`src/rtl/pong_match_ctrl.sv`:
```
// N-player pong match sequencer: splash, serve countdown, rally, point pause, game over.
// Optional macro WIN_BY_TWO_EN requires a two-point lead to win, unless the scorer is already saturated.
module pong_match_ctrl #(
  parameter int NUM_PLAYERS      = 2,
  parameter int SCORE_W          = 3,
  parameter int WIN_SCORE        = 7,
  parameter int SERVE_TICKS      = 60,
  parameter int POINT_HOLD_TICKS = 30
) (
  input  logic                           clk,
  input  logic                           clr,
  input  logic                           tick,
  input  logic                           start,
  input  logic                           restart,
  input  logic [NUM_PLAYERS-1:0]         point,
  output logic [NUM_PLAYERS*SCORE_W-1:0] scores,
  output logic [2:0]                     cur_state,
  output logic                           ball_en,
  output logic [1:0]                     serve_to,
  output logic [1:0]                     winner,
  output logic                           game_over
);
  typedef enum logic [2:0] {
    S_IDLE = 3'd0, S_SERVE = 3'd1, S_PLAY = 3'd2, S_POINT = 3'd3, S_OVER = 3'd4
  } state_t;

  localparam int CNT_MAX = (SERVE_TICKS > POINT_HOLD_TICKS) ? SERVE_TICKS : POINT_HOLD_TICKS;
  localparam int CW      = $clog2(CNT_MAX + 1);
  localparam logic [CW-1:0]      SERVE_LD = CW'(SERVE_TICKS);
  localparam logic [CW-1:0]      HOLD_LD  = CW'(POINT_HOLD_TICKS);
  localparam logic [CW-1:0]      ONE      = CW'(1);
  localparam logic [SCORE_W-1:0] SMAX     = '1;
  localparam logic [SCORE_W-1:0] WIN      = SCORE_W'(WIN_SCORE);

  state_t                              state_q, state_d;
  logic [NUM_PLAYERS-1:0][SCORE_W-1:0] score_q, score_d;
  logic [CW-1:0]                       cnt_q, cnt_d;
  logic [1:0]                          serve_q, serve_d, win_q, win_d;
  logic                                start_q, restart_q;
  logic                                start_rise, restart_rise;

  logic               hit, ends;
  logic [1:0]         pidx;
  logic [SCORE_W-1:0] old_sc, new_sc;

  assign start_rise   = start & ~start_q;
  assign restart_rise = restart & ~restart_q;

  // Lowest-index scorer wins the cycle; simultaneous higher bits are dropped.
  always_comb begin
    hit    = 1'b0;
    pidx   = '0;
    old_sc = '0;
    for (int i = NUM_PLAYERS - 1; i >= 0; i--) begin
      if (point[i]) begin
        hit    = 1'b1;
        pidx   = 2'(i);
        old_sc = score_q[i];
      end
    end
    new_sc = (old_sc == SMAX) ? SMAX : old_sc + 1'b1;
`ifdef WIN_BY_TWO_EN
    begin
      logic                 lead_ok;
      logic [SCORE_W:0]     two;
      two     = (SCORE_W+1)'(2);
      lead_ok = 1'b1;
      for (int j = 0; j < NUM_PLAYERS; j++)
        if (2'(j) != pidx && ({1'b0, score_q[j]} + two) > {1'b0, new_sc})
          lead_ok = 1'b0;
      ends = (new_sc >= WIN) && (lead_ok || old_sc == SMAX);
    end
`else
    ends = (new_sc >= WIN);
`endif
  end

  always_ff @(posedge clk) begin
    if (clr) begin
      state_q   <= S_IDLE;
      score_q   <= '0;
      cnt_q     <= '0;
      serve_q   <= '0;
      win_q     <= '0;
    end else begin
      state_q   <= state_d;
      score_q   <= score_d;
      cnt_q     <= cnt_d;
      serve_q   <= serve_d;
      win_q     <= win_d;
    end
    start_q   <= start;
    restart_q <= restart;
  end

  always_comb begin
    state_d = state_q;
    score_d = score_q;
    cnt_d   = cnt_q;
    serve_d = serve_q;
    win_d   = win_q;
    if (restart_rise) begin
      state_d = S_IDLE;
      score_d = '0;
      serve_d = '0;
    end else begin
      case (state_q)
        S_IDLE: if (start_rise) begin
          state_d = S_SERVE;
          cnt_d   = SERVE_LD;
          serve_d = '0;
        end
        S_SERVE: if (tick) begin
          if (cnt_q <= ONE) begin
            state_d = S_PLAY;
            cnt_d   = '0;
          end else cnt_d = cnt_q - ONE;
        end
        S_PLAY: if (hit) begin
          for (int i = 0; i < NUM_PLAYERS; i++)
            if (2'(i) == pidx) score_d[i] = new_sc;
          if (ends) begin
            state_d = S_OVER;
            win_d   = pidx;
          end else begin
            state_d = S_POINT;
            cnt_d   = HOLD_LD;
            serve_d = pidx;
          end
        end
        S_POINT: if (tick) begin
          if (cnt_q <= ONE) begin
            state_d = S_SERVE;
            cnt_d   = SERVE_LD;
          end else cnt_d = cnt_q - ONE;
        end
        S_OVER:  ;
        default: state_d = S_IDLE;
      endcase
    end
  end

  always_comb begin
    cur_state = state_q;
    ball_en   = (state_q == S_PLAY);
    game_over = (state_q == S_OVER);
    scores    = score_q;
    serve_to  = serve_q;
    winner    = win_q;
  end
endmodule

```
`config.mk`:
```
export PLATFORM = ihp-sg13g2
export DESIGN_NAME = pong_match_ctrl
export DESIGN_NICKNAME = d
export VERILOG_FILES = /design/src/rtl/pong_match_ctrl.sv
export SDC_FILE = /design/constraint.sdc
export NUM_CORES = 1
export LEC_CHECK = 0
export CAP_MARGIN = 20
export CELL_PAD_IN_SITES_DETAIL_PLACEMENT = 1
export CELL_PAD_IN_SITES_GLOBAL_PLACEMENT = 2
export CORE_MARGIN = 20
export CORE_UTILIZATION = 30
export DETAILED_ROUTE_END_ITERATION = 8
export DONT_BUFFER_PORTS = 1
export PLACE_DENSITY = 0.63
export SETUP_SLACK_MARGIN = 0.5
export SYNTH_ARGS = -nofsm -noshare
export SYNTH_HDL_FRONTEND = slang
export SYNTH_SLANG_ARGS = --single-unit
```
`constraint.sdc`:
```
create_clock -name clk -period 1.4 [get_ports clk]
set_input_delay 0.28 -clock clk [delete_from_list [all_inputs] [get_ports clk]]
set_output_delay 0.28 -clock clk [all_outputs]
set_load 0.01 [all_outputs]
```
# After elaboration in Yosys (flattened, before gate mapping)
# Index checks and enable logic that the tools add are counted.
dict set report word_totals {
  reg_bits 21
  latchBits 0
  ramBits 0
  mem_bits_ro 0
  input_bits 7
  out_inout_bits 15
  wordCells 69
  memories 0
}
dict set report op_classes {
  addsub 2
  mul 0
  div 0
  magnitude_cmp 2
  n_eq_ne 13
  shifts 0
  n_mux 27
  bitwise 6
  reduce_logical 11
}
# operator n
set ops {}
lappend ops {{$mux W6} 7}
lappend ops {{$mux W3} 10}
lappend ops {{$pmux W6 S4} 1}
lappend ops {{$pmux W3 S5} 1}
lappend ops {{$reduce_and A7 Y1} 2}
lappend ops {{$ne A2 B2 Y1 const B} 6}
lappend ops {{$mux W2} 4}
lappend ops {{$reduce_and A4 Y1} 2}
lappend ops {{$eq A3 B2 Y1 const B} 2}
lappend ops {{$eq A3 B3 Y1 const B} 2}
lappend ops {{$le A6 B1 Y1 const B} 1}
lappend ops {{$reduce_and A3 Y1} 2}
lappend ops {{$sub A6 B1 Y6 const B} 1}
lappend ops {{$not A1 Y1} 4}
lappend ops {{$pmux W2 S2} 1}
lappend ops {{$reduce_bool A4 Y1} 1}
lappend ops {{$add A3 B1 Y3 const B} 1}
lappend ops {{$eq A3 B1 Y1 const B} 1}
lappend ops {{$ge A3 B3 Y1 const B} 1}
lappend ops {{$logic_not A3 Y1} 1}
lappend ops {{$mux W1} 3}
lappend ops {{$and A1 B1 Y1} 2}
lappend ops {{$eq A1 B2 Y1 const A} 1}
lappend ops {{$logic_not A2 Y1} 1}
lappend ops {{other kinds (3)} 3}

# Logic depth before layout (Yosys ltp)
# Gate-level depths: netlist of the first run.
dict set report logic_depth {
  ltp_word 8
  ltp_mapped 7
  ltp_nobuf 6
}

# Worst setup path before layout of the first run
# No wires, ideal clock.
dict set report synth_timing {
  kind {in2reg}
  start {input point[0]}
  end {register cnt_q[0]}
  setup_time_ps 123
  arrival_time_ps 992
  required_ps 1277
  slack_ps 285
  path_stages 6
  n_path_buf 1
  path_cell_list {buf_4 > nor2_1 > a221oi_1 > nand2_2 > or4_1 > a21oi_1}
}
dict set report synth_between {
  elab_chain_len 6
  word_cells_on_any_way 9
  cone_classes {add/sub: 1; order compare: 1; eq/ne: 3; mux: 3; reduce/logical: 1}
}
# item line
set synth_rtl {}
lappend synth_rtl {{start, declared} 15} ;# input logic [NUM_PLAYERS-1:0] point,
lappend synth_rtl {{$mux W3} 55} ;# if (point[i]) begin
lappend synth_rtl {{$add A3 B1 Y3 or $eq A3 B3 Y1 (tied branches)} 61} ;# new_sc = (old_sc == SMAX) ? SMAX : old_sc + 1'b1;
lappend synth_rtl {{$mux W3} 61}
lappend synth_rtl {{$ge A3 B3 Y1} 74} ;# ends = (new_sc >= WIN);
lappend synth_rtl {{$ne A2 B2 Y1 (no line)} --}
lappend synth_rtl {{$reduce_and A7 Y1 (no line) (*)} --}
lappend synth_rtl {{end signal, assigned} 88} ;# cnt_q <= cnt_d;
lappend synth_rtl {{end, declared} 37} ;# logic [CW-1:0] cnt_q, cnt_d;
# Mark *: on every way between the ends. The rest lies on a longest branch, timed or not.
# A chain may end at the register's enable or synchronous reset.

# Worst setup path in the final report of the first run
dict set report layout_timing {
  start {register cnt_q[2]}
  end {register cnt_q[1]}
}
dict set report layout_between {
  elab_chain_len 4
  word_cells_on_any_way 6
  cone_classes {order compare: 1; mux: 5}
}
# item line
set layout_rtl {}
lappend layout_rtl {{$le A6 B1 Y1 (*)} {114, 132}}
lappend layout_rtl {{$mux W6 (on tied branches)} {132, 114}}
lappend layout_rtl {{$mux W6 (on tied branches)} {131, 113}}
lappend layout_rtl {{$pmux W6 S4 (*)} 107} ;# case (state_q)
# Mark *: on every way between the ends. The rest lies on a longest branch, timed or not. The select of a mux whose other input is x is not followed.

==> metrics.md, run 1 <==
| Metric | Value |
|---|---|
| Req. time, crit path | 1.47 ns |
| Pin count of the biggest net entering global routing | 16 |
| # diodes | 0 |
| Syn Std Cell Area | approximately 2200 um^2 |
| Worst slew pin tran | about 0.20 ns |
| Max Fclk | between 900 and 1000 MHz |
| Global-route wire length before repair | between 7000 and 8000 um |
| Port Buffer Count | 0 |
| Final wirelength | 4850 um |
| Vias in the first global route | about 1200 |
| Hold Violations, Final | 0 |
| Effective utilization at floorplan | between 30 and 40% |
| Fin crit share | 77.3% |
| N_taps | 0 |
| Total track usage | between 4 and 5% |
| Dpl hpwl | between 3000 and 4000 um |
| Post-synthesis sequential area ratio | around 43% |
| Peak VDD IR | 0.00430 V |
| IO Pins | 22 |
| Clock Sinks | 19 |
| # nets final | 198 |
| Slowest CP cell | or4_1 |
| RSZ-0062 raised after global routing | yes |
| Post-route ant nets | 0 |
| Top-count cell post-synth | dfrbpq_1 |
| Top_reg_cell synth | dfrbpq_1 |
| Max cap viols | 0 |
| Initial DRC Count | 40 |
| Syn. warnings | 1 |
| CP Cell Sequence | or4_1 -> o21ai_1 -> buf_1 -> o21ai_1 -> nand4_1 -> o21ai_1 |
| Final Non-Filler Cells | 190 |
| Setup slack at placement | 0.237 ns |
| Die ar. | 15600 um^2 |
| Aggregate negative setup slack | 0 ns |
| Hold_buf cts | 0 |
| Post-synth top cells | dfrbpq_1 (19), o21ai_1 (16), a21oi_1 (15), nor2_1 (13) |
| Top cells by area, synth | dfrbpq_1 (43%), o21ai_1 (6.7%), a21oi_1 (6.3%), nor2_1 (4.4%), nor3_1 (4.2%) |
| Worst Skew | between 0.005 and 0.006 ns |
| Register area | 947 um^2 |
| Unique masters post-synth | 30 |
| Share of cells above drive strength 1 | approximately 20% |
| Critical path capture point type | flop |
| Critical path launch point type | flop |
| Crit-path max cell delay | 0.28 ns |
| Via count | roughly 1100 |
| Crit Path Max Fanout | 6 |
| Critical Path Most Common Cell | o21ai_1 |
| Drt pass-1 iters | 4 |
| Arr. time, crit path | about 1.2 ns |
| P_leak | about 250 nW |
| Status | finished, final reports clean |
| Core ar. | roughly 6700 um^2 |
| Hold_ws | 0.119 ns |
| Placed cells | between 150 and 200 |
| Final setup violation count | 0 |
| Relative slew slack | between 90 and 100% |
| Avg Synthesized Cell Area | roughly 15 um^2 |
| # H-tree levels | 2 |
| DRC | 0 |
| Area of the multi-input gates | 1130 um^2 |
| Num rows | 21 |
| Mapped Cells | around 150 |
| Area grow syn2layout | 19.9% |
| GRT Residual Overflow | 0 |
| Final core occ | roughly 39% |
| Setup WS post-layout | roughly 0.32 ns |
| Routed vias/inst | about 5.8 |
| Post-synth top area share | a little over two fifths |
| Clock period minus worst slack | 1.08 ns |
| Average wire per standard cell | about 26 um |
| Initial antenna violation count | 0 |
| Later-pin clock latency in the skew report | approximately 0.19 ns |
| Critical path type | flop to flop |
| Final Wtd Congestion | a little under 0.5 |
| Clock transition at the registers of the reported paths | approximately 0.040 ns |
| Clock Tree Buf Depth | 2 |
| Pwr dens | about 500 nW/um^2 |
| Slew Limit Fails | 0 |
| Min-Delay Path Class | input port to flop |
| # fillers | between 500 and 600 |
| CTS tree | done |
| TritonCTS Buffers | 5 |
| Cell taking the most area after synthesis | dfrbpq_1 |
| Max-fanout violation count | 0 |
| Die H | between 100 and 150 um |
| FF+latch count, synth | 19 |
| Die extent in x | 125 um |
| CTS root buffer | buf_4 |
per-stage QoR:
stage,total power (W),area (um^2)
detailed placement,0.000993,2290
global route,0.00135,2600
global placement,0.000997,2290
finish,0.00129,2600
floorplan,0.000964,2360
CTS,0.00128,2510
what timing repair did:
item,4_1_cts,5_1_grt
gates resized for setup,18,9
endpoints found under the setup margin,20,20
pin swaps,9,4
setup buffers,12,3
per-layer routing:
layer   routed length (um)  GRT usage (%)  vias to the layer above  share of wire [%]
Metal1                   -              -                      600                  -
Metal2                2380           10.0                      494                 49
Metal3                2370           7.92                       10                 49
Metal4                 104         0.0900                        0                2.1
Metal5                   0              0                        -                  0
registers in the layout, indices dropped and copies added (netlist names):
register	flops
serve_to	1
cnt_q	6
cur_state	3
restart_q	1
winner	1
start_q	1
scores	6
cell type report:
cell class	count	area share, %
Inverter	7	1.68
Timing Repair Buffer	25	9.50
Multi-Input combinational cell	112	43.5
Tie cell	21	5.87
Sequential cell	19	36.5
Clock buffer	5	2.80
Clock inverter	1	0.210
worst max-delay path: cells and delay by family (launching register included):
kind,cells,cell delay [ns]
DFF,1,0.19
AOI/OAI and AO/OA,3,0.31
and+or+nand+nor,2,0.34
buffers and inverters,1,0.13
placed cells by master (no fill, tap or decap), types with 5 or more instances in the layout:
cell type / synthesis / layout
o21ai_1: 16 / 16
buf_1: 5 / 16
nand3_1: 5 / 5
buf_2: 0 / 5
nand2_1: 10 / 8
tiehi: 1 / 19
nor3_1: 10 / 6
or2_1: 5 / 5
dfrbpq_1: 19 / 10
nor2_1: 13 / 11
a21oi_1: 15 / 15
buf_4: 3 / 6
inv_1: 6 / 7
dfrbpq_2: 0 / 9
nor2b_1: 7 / 6
cells by family (layout without fill, tap and decap cells):
kind of cell    after synthesis  count (layout)  share of synthesized area (%)
other cells                   2              21                          0.671
xor+xnor                      2               2                           1.34
flops                        19              19                           43.0
compound gates               37              37                           16.4
buf+inv                      16              38                           6.62
simple gates                 70              70                           29.4
mux                           3               3                           2.51
final timing paths:
path	slack, ns	end	cells after the start	from
setup / recovery	0.32	cnt_q[1]$_SDFFE_PP0P_	6	cnt_q[2]$_SDFFE_PP0P_
hold / removal	0.12	start_q$_DFF_P_	0	start
setup reg to reg	0.32	cnt_q[1]$_SDFFE_PP0P_	6	cnt_q[2]$_SDFFE_PP0P_
hold reg to reg	0.30	cnt_q[5]$_SDFFE_PP0P_	2	cnt_q[5]$_SDFFE_PP0P_
power by group:
part	internal, W	total (W)	switching, W
Clock	0.000133	0.000257	0.000123
Sequential	0.000776	0.000796	0.0000201
Combinational	0.000106	0.000234	0.000128
(Power assumes the default switching activity.)
==> run 2, diff against run 1 <==
--- a/config.mk
+++ b/config.mk
@@ -12,7 +12,7 @@
 export CORE_UTILIZATION = 30
 export DETAILED_ROUTE_END_ITERATION = 8
 export DONT_BUFFER_PORTS = 1
-export PLACE_DENSITY = 0.63
+export PLACE_DENSITY = 0.65
 export SETUP_SLACK_MARGIN = 0.5
 export SYNTH_ARGS = -nofsm -noshare
 export SYNTH_HDL_FRONTEND = slang
==> constraint.sdc (replaced) <==
create_clock -name clk -period 0.9 [get_ports clk]
set_input_delay 0.18 -clock clk [delete_from_list [all_inputs] [get_ports clk]]
set_output_delay 0.18 -clock clk [all_outputs]
set_load 0.01 [all_outputs]
==> metrics.md, run 2 (synthesized netlist as in run 1, its figures left out) <==
| Metric | Value |
|---|---|
| Final wirelength | 5620 um (was 4850 um) |
| Crit path depth | 6 (unchanged) |
| Critical path capture point type | flop (unchanged) |
| Hold_buf cts | 0 (unchanged) |
| Port Buffer Count | 0 (unchanged) |
| Initial antenna violation count | 0 (unchanged) |
| Worst reg2reg path depth | 6 (unchanged) |
| Critical path launch point | cur_state[1]$_SDFFE_PP0P_ (was cnt_q[2]$_SDFFE_PP0P_) |
| Crit-path max cell delay | 0.21 ns (was 0.28 ns) |
| Critical path launch point type | flop (unchanged) |
| # nets final | 241 (was 198) |
| Start of the worst register-to-register path | cur_state[1]$_SDFFE_PP0P_ (was cnt_q[2]$_SDFFE_PP0P_) |
| Placed inst area | 2590 um^2 (was 2290 um^2) |
| Max Fclk | 910 MHz (was 924 MHz) |
| Final Wtd Congestion | 0.486 (was 0.492) |
| Later-pin clock latency in the skew report | 0.19 ns (about the same) |
| Critical path type | flop to flop (unchanged) |
| TritonCTS Buffers | 5 (unchanged) |
| CTS tree | done (unchanged) |
| Worst slew pin tran | 0.192 ns (was 0.205 ns) |
| R2R setup slack | -0.20 ns (was 0.32 ns) |
| Global-route wire length before repair | 8660 um (was 7670 um) |
| Combinational power share | 23.7% (was 18.2%) |
| Effective utilization at floorplan | 32.3% (unchanged) |
| Routed vias/inst | 5.57 (was 5.81) |
| Power Internal | 0.00168 W (was 0.00102 W) |
| Peak VDD IR | 0.00524 V (was 0.00430 V) |
| CP Cell Sequence | nor2b_2 -> a221oi_1 -> buf_1 -> and2_2 -> nand4_1 -> o21ai_1 (was or4_1 -> o21ai_1 -> buf_1 -> o21ai_1 -> nand4_1 -> o21ai_1) |
| Core ar. | 6710 um^2 (unchanged) |
| Drt pass-1 iters | 4 (unchanged) |
| Hold Violations, Final | 0 (unchanged) |
| Die extent in x | 125 um (unchanged) |
| Sw Pwr | 0.000491 W (was 0.000272 W) |
| Reg power frac | 56.6% (was 61.9%) |
| Clock period minus worst slack | 1.10 ns (was 1.08 ns) |
| Die ar. | 15600 um^2 (unchanged) |
| Total track usage | 4.98% (was 4.45%) |
| CTS root buffer | buf_4 (unchanged) |
| Max-fanout violation count | 0 (unchanged) |
| Req. time, crit path | 0.96 ns (was 1.47 ns) |
| HP Start | restart (was start) |
| WP buf/inv | 1 (unchanged) |
| DRC | 0 (unchanged) |
| Design Area, Final | 3230 um^2 (was 2600 um^2) |
| Via count | 1304 (was 1104) |
| Slowest CP cell | dfrbpq_2 (was or4_1) |
| Clock Sinks | 19 (unchanged) |
| Dpl hpwl | 4110 um (was 3690 um) |
| Area grow syn2layout | 49.1% (was 19.9%) |
| Worst Skew | 0.00452 ns (was 0.00531 ns) |
| GRT Residual Overflow | 0 (unchanged) |
| Vias in the first global route | 1390 (was 1211) |
| Clock Tree Buf Depth | 2 (unchanged) |
| Max cap viols | 0 (unchanged) |
| # H-tree levels | 2 (unchanged) |
| Pwr dens | 673 nW/um^2 (was 496 nW/um^2) |
| Aggregate negative setup slack | -2.10 ns (was 0 ns) |
| Final setup violation count | 18 (was 0) |
| Clock transition at the registers of the reported paths | 0.04 ns (about the same) |
| Crit Path Max Fanout | 5 (was 6) |
| Placed cells | 209 (was 169) |
| Failing checks | setup timing |
| IO Pins | 22 (unchanged) |
| CP Capture Point | cnt_q[1]$_SDFFE_PP0P_ (unchanged) |
| Most frequent cells in the layout | buf_1 (42), tiehi (19), o21ai_1 (16) (was tiehi (19), o21ai_1 (16), buf_1 (16)) |
| Share of cells above drive strength 1 | 31.6% (was 20.0%) |
| RSZ-0062 raised after global routing | yes (unchanged) |
| Post-route ant nets | 0 (unchanged) |
| Initial DRC Count | 45 (was 40) |
| Status | complete, but fails checks (was finished, final reports clean) |
| Critical R2R Capture | cnt_q[1]$_SDFFE_PP0P_ (unchanged) |
| Arr. time, crit path | 1.16 ns (was 1.15 ns) |
| # diodes | 0 (unchanged) |
| Num rows | 21 (unchanged) |
| P_leak | 215 nW (was 249 nW) |
| N_taps | 0 (unchanged) |
| Min-Delay Path Class | input port to flop (unchanged) |
| Most common cell after layout, fill and taps aside | buf_1 (was tiehi) |
| Slew Limit Fails | 0 (unchanged) |
| Clock network power share | 19.7% (was 20.0%) |
| Hold_ws | 0.00931 ns (was 0.119 ns) |
| Net Sw Frac | 22.6% (was 21.1%) |
| Die H | 125 um (unchanged) |
| Fin crit share | 122% (was 77.3%) |
| Relative slew slack | 92.4% (was 91.8%) |
| Pin count of the biggest net entering global routing | 16 (unchanged) |
| Setup WS post-layout | -0.198 ns (was 0.317 ns) |
| Average wire per standard cell | 24.0 um (was 25.5 um) |
| Top delay family on crit path | simple AND/OR/NAND/NOR gates (unchanged) |
| Final Non-Filler Cells | 234 (was 190) |
## run 2: cell count changes in the layout (fill, tap and decap cells not counted), sizes merged
cell,delta
buf,+44
## run 2: through the flow
step	power, W	utilization, %	setup slack (ns)
after floorplan	0.00150	-	-0.152
after global placement	0.00161	38.6	-0.167
after detailed placement	0.00161	38.6	-0.157
after CTS	0.00212	44.7	-0.178
after global routing	0.00227	48.1	-0.259
final	0.00217	48.1	-0.198
## run 2: timing repair
item	4_1_cts	5_1_grt
endpoints found under the hold margin	0	2
gates resized for setup	38	31
pin swaps	13	20
endpoints found under the setup margin	30	30
setup buffers	11	7
## run 2: per-layer routing
layer | global-route usage [%] | wire length, um | up-vias
Metal1 | - | - | 687
Metal2 | 12.1 | 3000 | 600
Metal3 | 8.21 | 2540 | 17
Metal4 | 0.150 | 78 | 0
Metal5 | 0 | 0 | -
## run 2: how the worst min path moves through the flow
stage,depth (start not counted),endpoint
2_1_floorplan,0,restart_q$_DFF_P_
3_3_place_gp,0,start_q$_DFF_P_
3_5_place_dp,0,restart_q$_DFF_P_
4_1_cts,0,restart_q$_DFF_P_
5_1_grt,0,restart_q$_DFF_P_
6_report,0,restart_q$_DFF_P_
## run 2: layout make-up
type	count	area (um^2)
Timing Repair Buffer	68	771
Tie cell	21	152
Clock inverter	1	5.44
Clock buffer	6	79.8
Sequential cell	19	954
Inverter	7	43.5
Fill cell	487	3480
Multi-Input combinational cell	112	1220
## run 2: worst reg2reg max path, stage delays in order (launching register included)
cell and delay, ns:
dfrbpq_2 0.21, nor2b_2 0.09, a221oi_1 0.19, buf_1 0.12, and2_2 0.15, nand4_1 0.14, o21ai_1 0.06
## run 2: power by group through the flow
stage / combinational (W) / sequential, W / clock [W]
after global placement: 0.000369 / 0.00124 / 0
after detailed placement: 0.000372 / 0.00124 / 0
after floorplan: 0.000266 / 0.00124 / 0
after CTS: 0.000457 / 0.00122 / 0.000442
final: 0.000515 / 0.00123 / 0.000429
after global routing: 0.000557 / 0.00123 / 0.000476
==> run 3, diff against run 2 <==
--- a/config.mk
+++ b/config.mk
@@ -5,6 +5,7 @@
 export SDC_FILE = /design/constraint.sdc
 export NUM_CORES = 1
 export LEC_CHECK = 0
+export ABC_AREA = 1
 export CAP_MARGIN = 20
 export CELL_PAD_IN_SITES_DETAIL_PLACEMENT = 1
 export CELL_PAD_IN_SITES_GLOBAL_PLACEMENT = 2
@@ -12,7 +13,7 @@
 export CORE_UTILIZATION = 30
 export DETAILED_ROUTE_END_ITERATION = 8
 export DONT_BUFFER_PORTS = 1
-export PLACE_DENSITY = 0.65
+export PLACE_DENSITY = 0.68
 export SETUP_SLACK_MARGIN = 0.5
 export SYNTH_ARGS = -nofsm -noshare
 export SYNTH_HDL_FRONTEND = slang
==> metrics.md, run 3 <==
| Metric | Value |
|---|---|
| Status | complete, but fails checks (unchanged) |
| Failing checks | setup timing (unchanged) |
| Clock period minus worst slack | 0.974 ns (was 1.10 ns) |
| Max Fclk | 1030 MHz (was 910 MHz) |
| Top delay family on crit path | simple AND/OR/NAND/NOR gates (unchanged) |
| Die ar. | 15100 um^2 (was 15600 um^2) |
| Via count | 1218 (was 1304) |
| P_leak | 215 nW (about the same) |
| Final Wtd Congestion | 0.495 (was 0.486) |
| Hold Violations, Final | 0 (unchanged) |
| Post-synth top area share | 45.3% (was 43.0%) |
| Slowest CP cell | dfrbpq_2 (unchanged) |
| Unique masters post-synth | 20 (was 30) |
| Share of cells above drive strength 1 | 26.6% (was 31.6%) |
| Mapped Cells | 159 (was 149) |
| Initial DRC Count | 44 (was 45) |
| Critical path launch point type | flop (unchanged) |
| Clock Tree Buf Depth | 2 (unchanged) |
| Critical path capture point type | flop (unchanged) |
| Pin count of the biggest net entering global routing | 8 (was 16) |
| Top_reg_cell synth | dfrbpq_1 (unchanged) |
| Pwr dens | 750 nW/um^2 (was 673 nW/um^2) |
| WP buf/inv | 3 (was 1) |
| Post-route ant nets | 0 (unchanged) |
| Syn. warnings | 1 (unchanged) |
| Final wirelength | 5100 um (was 5620 um) |
| Die extent in x | 123 um (was 125 um) |
| # nets final | 248 (was 241) |
| Hold depth | 0 (unchanged) |
| Design Area, Final | 2960 um^2 (was 3230 um^2) |
| Max cap viols | 0 (unchanged) |
| # fillers | 504 (was 487) |
| Crit-path max cell delay | 0.22 ns (was 0.21 ns) |
| IO Pins | 22 (unchanged) |
| Slew Limit Fails | 0 (unchanged) |
| HP Start | start (was restart) |
| FF+latch count, synth | 19 (unchanged) |
| TritonCTS Buffers | 5 (unchanged) |
| Most common cell after layout, fill and taps aside | buf_1 (unchanged) |
| Drt pass-1 iters | 4 (unchanged) |
| Area grow syn2layout | 44.0% (was 49.1%) |
| Crit Path Max Fanout | 6 (was 5) |
| Die H | 123 um (was 125 um) |
| Worst slew pin tran | 0.171 ns (was 0.192 ns) |
| GRT Residual Overflow | 0 (unchanged) |
| Fin crit share | 108% (was 122%) |
| N_taps | 0 (unchanged) |
| CTS root buffer | buf_4 (unchanged) |
| Most frequent cells in the layout | buf_1 (39), nand2_1 (27), tiehi (19) (was buf_1 (42), tiehi (19), o21ai_1 (16)) |
| Max-fanout violation count | 0 (unchanged) |
| Num rows | 21 (unchanged) |
| Req. time, crit path | 0.96 ns (about the same) |
| Top cells by area, synth | dfrbpq_1 (45%), nand2_1 (13%), a21oi_1 (6.6%), nor2_1 (6.0%), o21ai_1 (5.7%) (was dfrbpq_1 (43%), o21ai_1 (6.7%), a21oi_1 (6.3%), nor2_1 (4.4%), nor3_1 (4.2%)) |
| Top-count cell post-synth | nand2_1 (was dfrbpq_1) |
| DRC | 0 (unchanged) |
| Critical path type | flop to flop (unchanged) |
| Clock Sinks | 19 (unchanged) |
| Peak VDD IR | 0.00546 V (was 0.00524 V) |
| Arr. time, crit path | 1.03 ns (was 1.16 ns) |
| Start of the worst register-to-register path | cur_state[1]$_SDFFE_PP0P_ (unchanged) |
| Effective utilization at floorplan | 31.4% (was 32.3%) |
| Critical path launch point | cur_state[1]$_SDFFE_PP0P_ (unchanged) |
| # diodes | 0 (unchanged) |
| CP Cell Sequence | inv_4 -> nor3_2 -> buf_2 -> buf_8 -> and2_2 -> o21ai_1 -> a21oi_1 (was nor2b_2 -> a221oi_1 -> buf_1 -> and2_2 -> nand4_1 -> o21ai_1) |
| Syn Std Cell Area | 2060 um^2 (was 2160 um^2) |
| Min-Delay Path Class | input port to flop (unchanged) |
| Total track usage | 4.60% (was 4.98%) |
| Clock transition at the registers of the reported paths | 0.05 ns (was 0.04 ns) |
| Post-synthesis sequential area ratio | 45.3% (was 43.0%) |
| Final core occ | 45.2% (was 48.1%) |
| Port Buffer Count | 0 (unchanged) |
| Core ar. | 6550 um^2 (was 6710 um^2) |
| Crit path depth | 7 (was 6) |
| Routed vias/inst | 5.05 (was 5.57) |
| Relative slew slack | 93.2% (was 92.4%) |
| RSZ-0062 raised after global routing | yes (unchanged) |
| Placed inst area | 2510 um^2 (was 2590 um^2) |
| Worst reg2reg path depth | 7 (was 6) |
| Cell taking the most area after synthesis | dfrbpq_1 (unchanged) |
| Final setup violation count | 16 (was 18) |
| Later-pin clock latency in the skew report | 0.20 ns (was 0.19 ns) |
| Worst Skew | 0.0115 ns (was 0.00452 ns) |
| Average wire per standard cell | 21.2 um (was 24.0 um) |
| Setup WS post-layout | -0.0740 ns (was -0.198 ns) |
| Initial antenna violation count | 0 (unchanged) |
| Dpl hpwl | 3960 um (was 4110 um) |
| Vias in the first global route | 1288 (was 1390) |
| CTS tree | done (unchanged) |
| Global-route wire length before repair | 7830 um (was 8660 um) |
| # H-tree levels | 2 (unchanged) |
| Avg Synthesized Cell Area | 12.9 um^2 (was 14.5 um^2) |
| Post-synth top cells | nand2_1 (38), dfrbpq_1 (19), nor2_1 (17), inv_1 (16), a21oi_1 (15) (was dfrbpq_1 (19), o21ai_1 (16), a21oi_1 (15), nor2_1 (13)) |
-- run 3: worst reg2reg max path, delay by kind of cell, from the launching register on --
family | cells | stage delay, ns
and+or+nand+nor | 2 | 0.23
AOI/OAI and AO/OA | 2 | 0.17
buffers and inverters | 3 | 0.23
DFF | 1 | 0.22
-- run 3: repair_timing --
action                                  in CTS  in global routing
setup buffers                               10                  7
endpoints found under the hold margin        1                  1
endpoints found under the setup margin      30                 30
pin swaps                                   10                 13
gates resized for setup                     40                 15
-- run 3: metrics by stage --
stage / setup TNS, ns / hold slack [ns] / total power (W) / setup slack (ns) / std cells
after floorplan: -0.989 / 0.212 / 0.00152 / -0.139 / 178
after global placement: -0.927 / 0.213 / 0.00168 / -0.0909 / 217
after detailed placement: -2.00 / 0.213 / 0.00170 / -0.155 / 217
after CTS: -1.02 / -0.00226 / 0.00219 / -0.0909 / 234
after global routing: -2.05 / -0.0140 / 0.00232 / -0.147 / 241
final: -0.790 / 0.00512 / 0.00222 / -0.0740 / 241
-- run 3: path summary, 6_finish.rpt --
| kind | endpoint | slack (ns) |
|---|---|---|
| worst max register to register | scores[1]$_SDFFE_PP0P_ | -0.07 |
| worst max-delay path | scores[1]$_SDFFE_PP0P_ | -0.07 |
| worst min-delay path | start_q$_DFF_P_ | 0.005 |
| worst min register to register | winner[0]$_SDFFE_PP0P_ | 0.33 |
-- run 3: area by class of cell --
type                    count  area [um^2]  share of cell area, %
clock inverters             1         5.44                  0.184
inverters                  17          105                   3.56
repair buffers             59          599                   20.2
multi-input cells         118         1070                   36.0
clock buffers               6         79.8                   2.70
flip-flops and latches     19          953                   32.2
tie cells                  21          152                   5.15
-- run 3: metal layers --
layer / GRT usage, % / vias to the layer above / wire, um
Metal1: - / 670 / -
Metal3: 7.59 / 22 / 2240
Metal4: 0.0618 / 0 / 100
Metal2: 11.2 / 526 / 2760
Metal5: 0 / - / 0
-- run 3: cells by family (layout without fill, tap and decap cells) --
| kind of cell | after synthesis | after routing | synth area share, % |
|---|---|---|---|
| AND/OR/NAND/NOR | 88 | 88 | 34.6 |
| AO/OA/AOI/OAI | 29 | 29 | 12.9 |
| buffers and inverters | 20 | 83 | 5.83 |
| flip-flops | 19 | 19 | 45.3 |
| other | 2 | 21 | 0.706 |
| XOR/XNOR | 1 | 1 | 0.706 |
-- run 3: power by group --
part           internal, W  switching [W]  total (W)
Clock             0.000220       0.000217   0.000438
Combinational     0.000245       0.000277   0.000522
Sequential         0.00123      0.0000327    0.00126
Total              0.00169       0.000527    0.00222
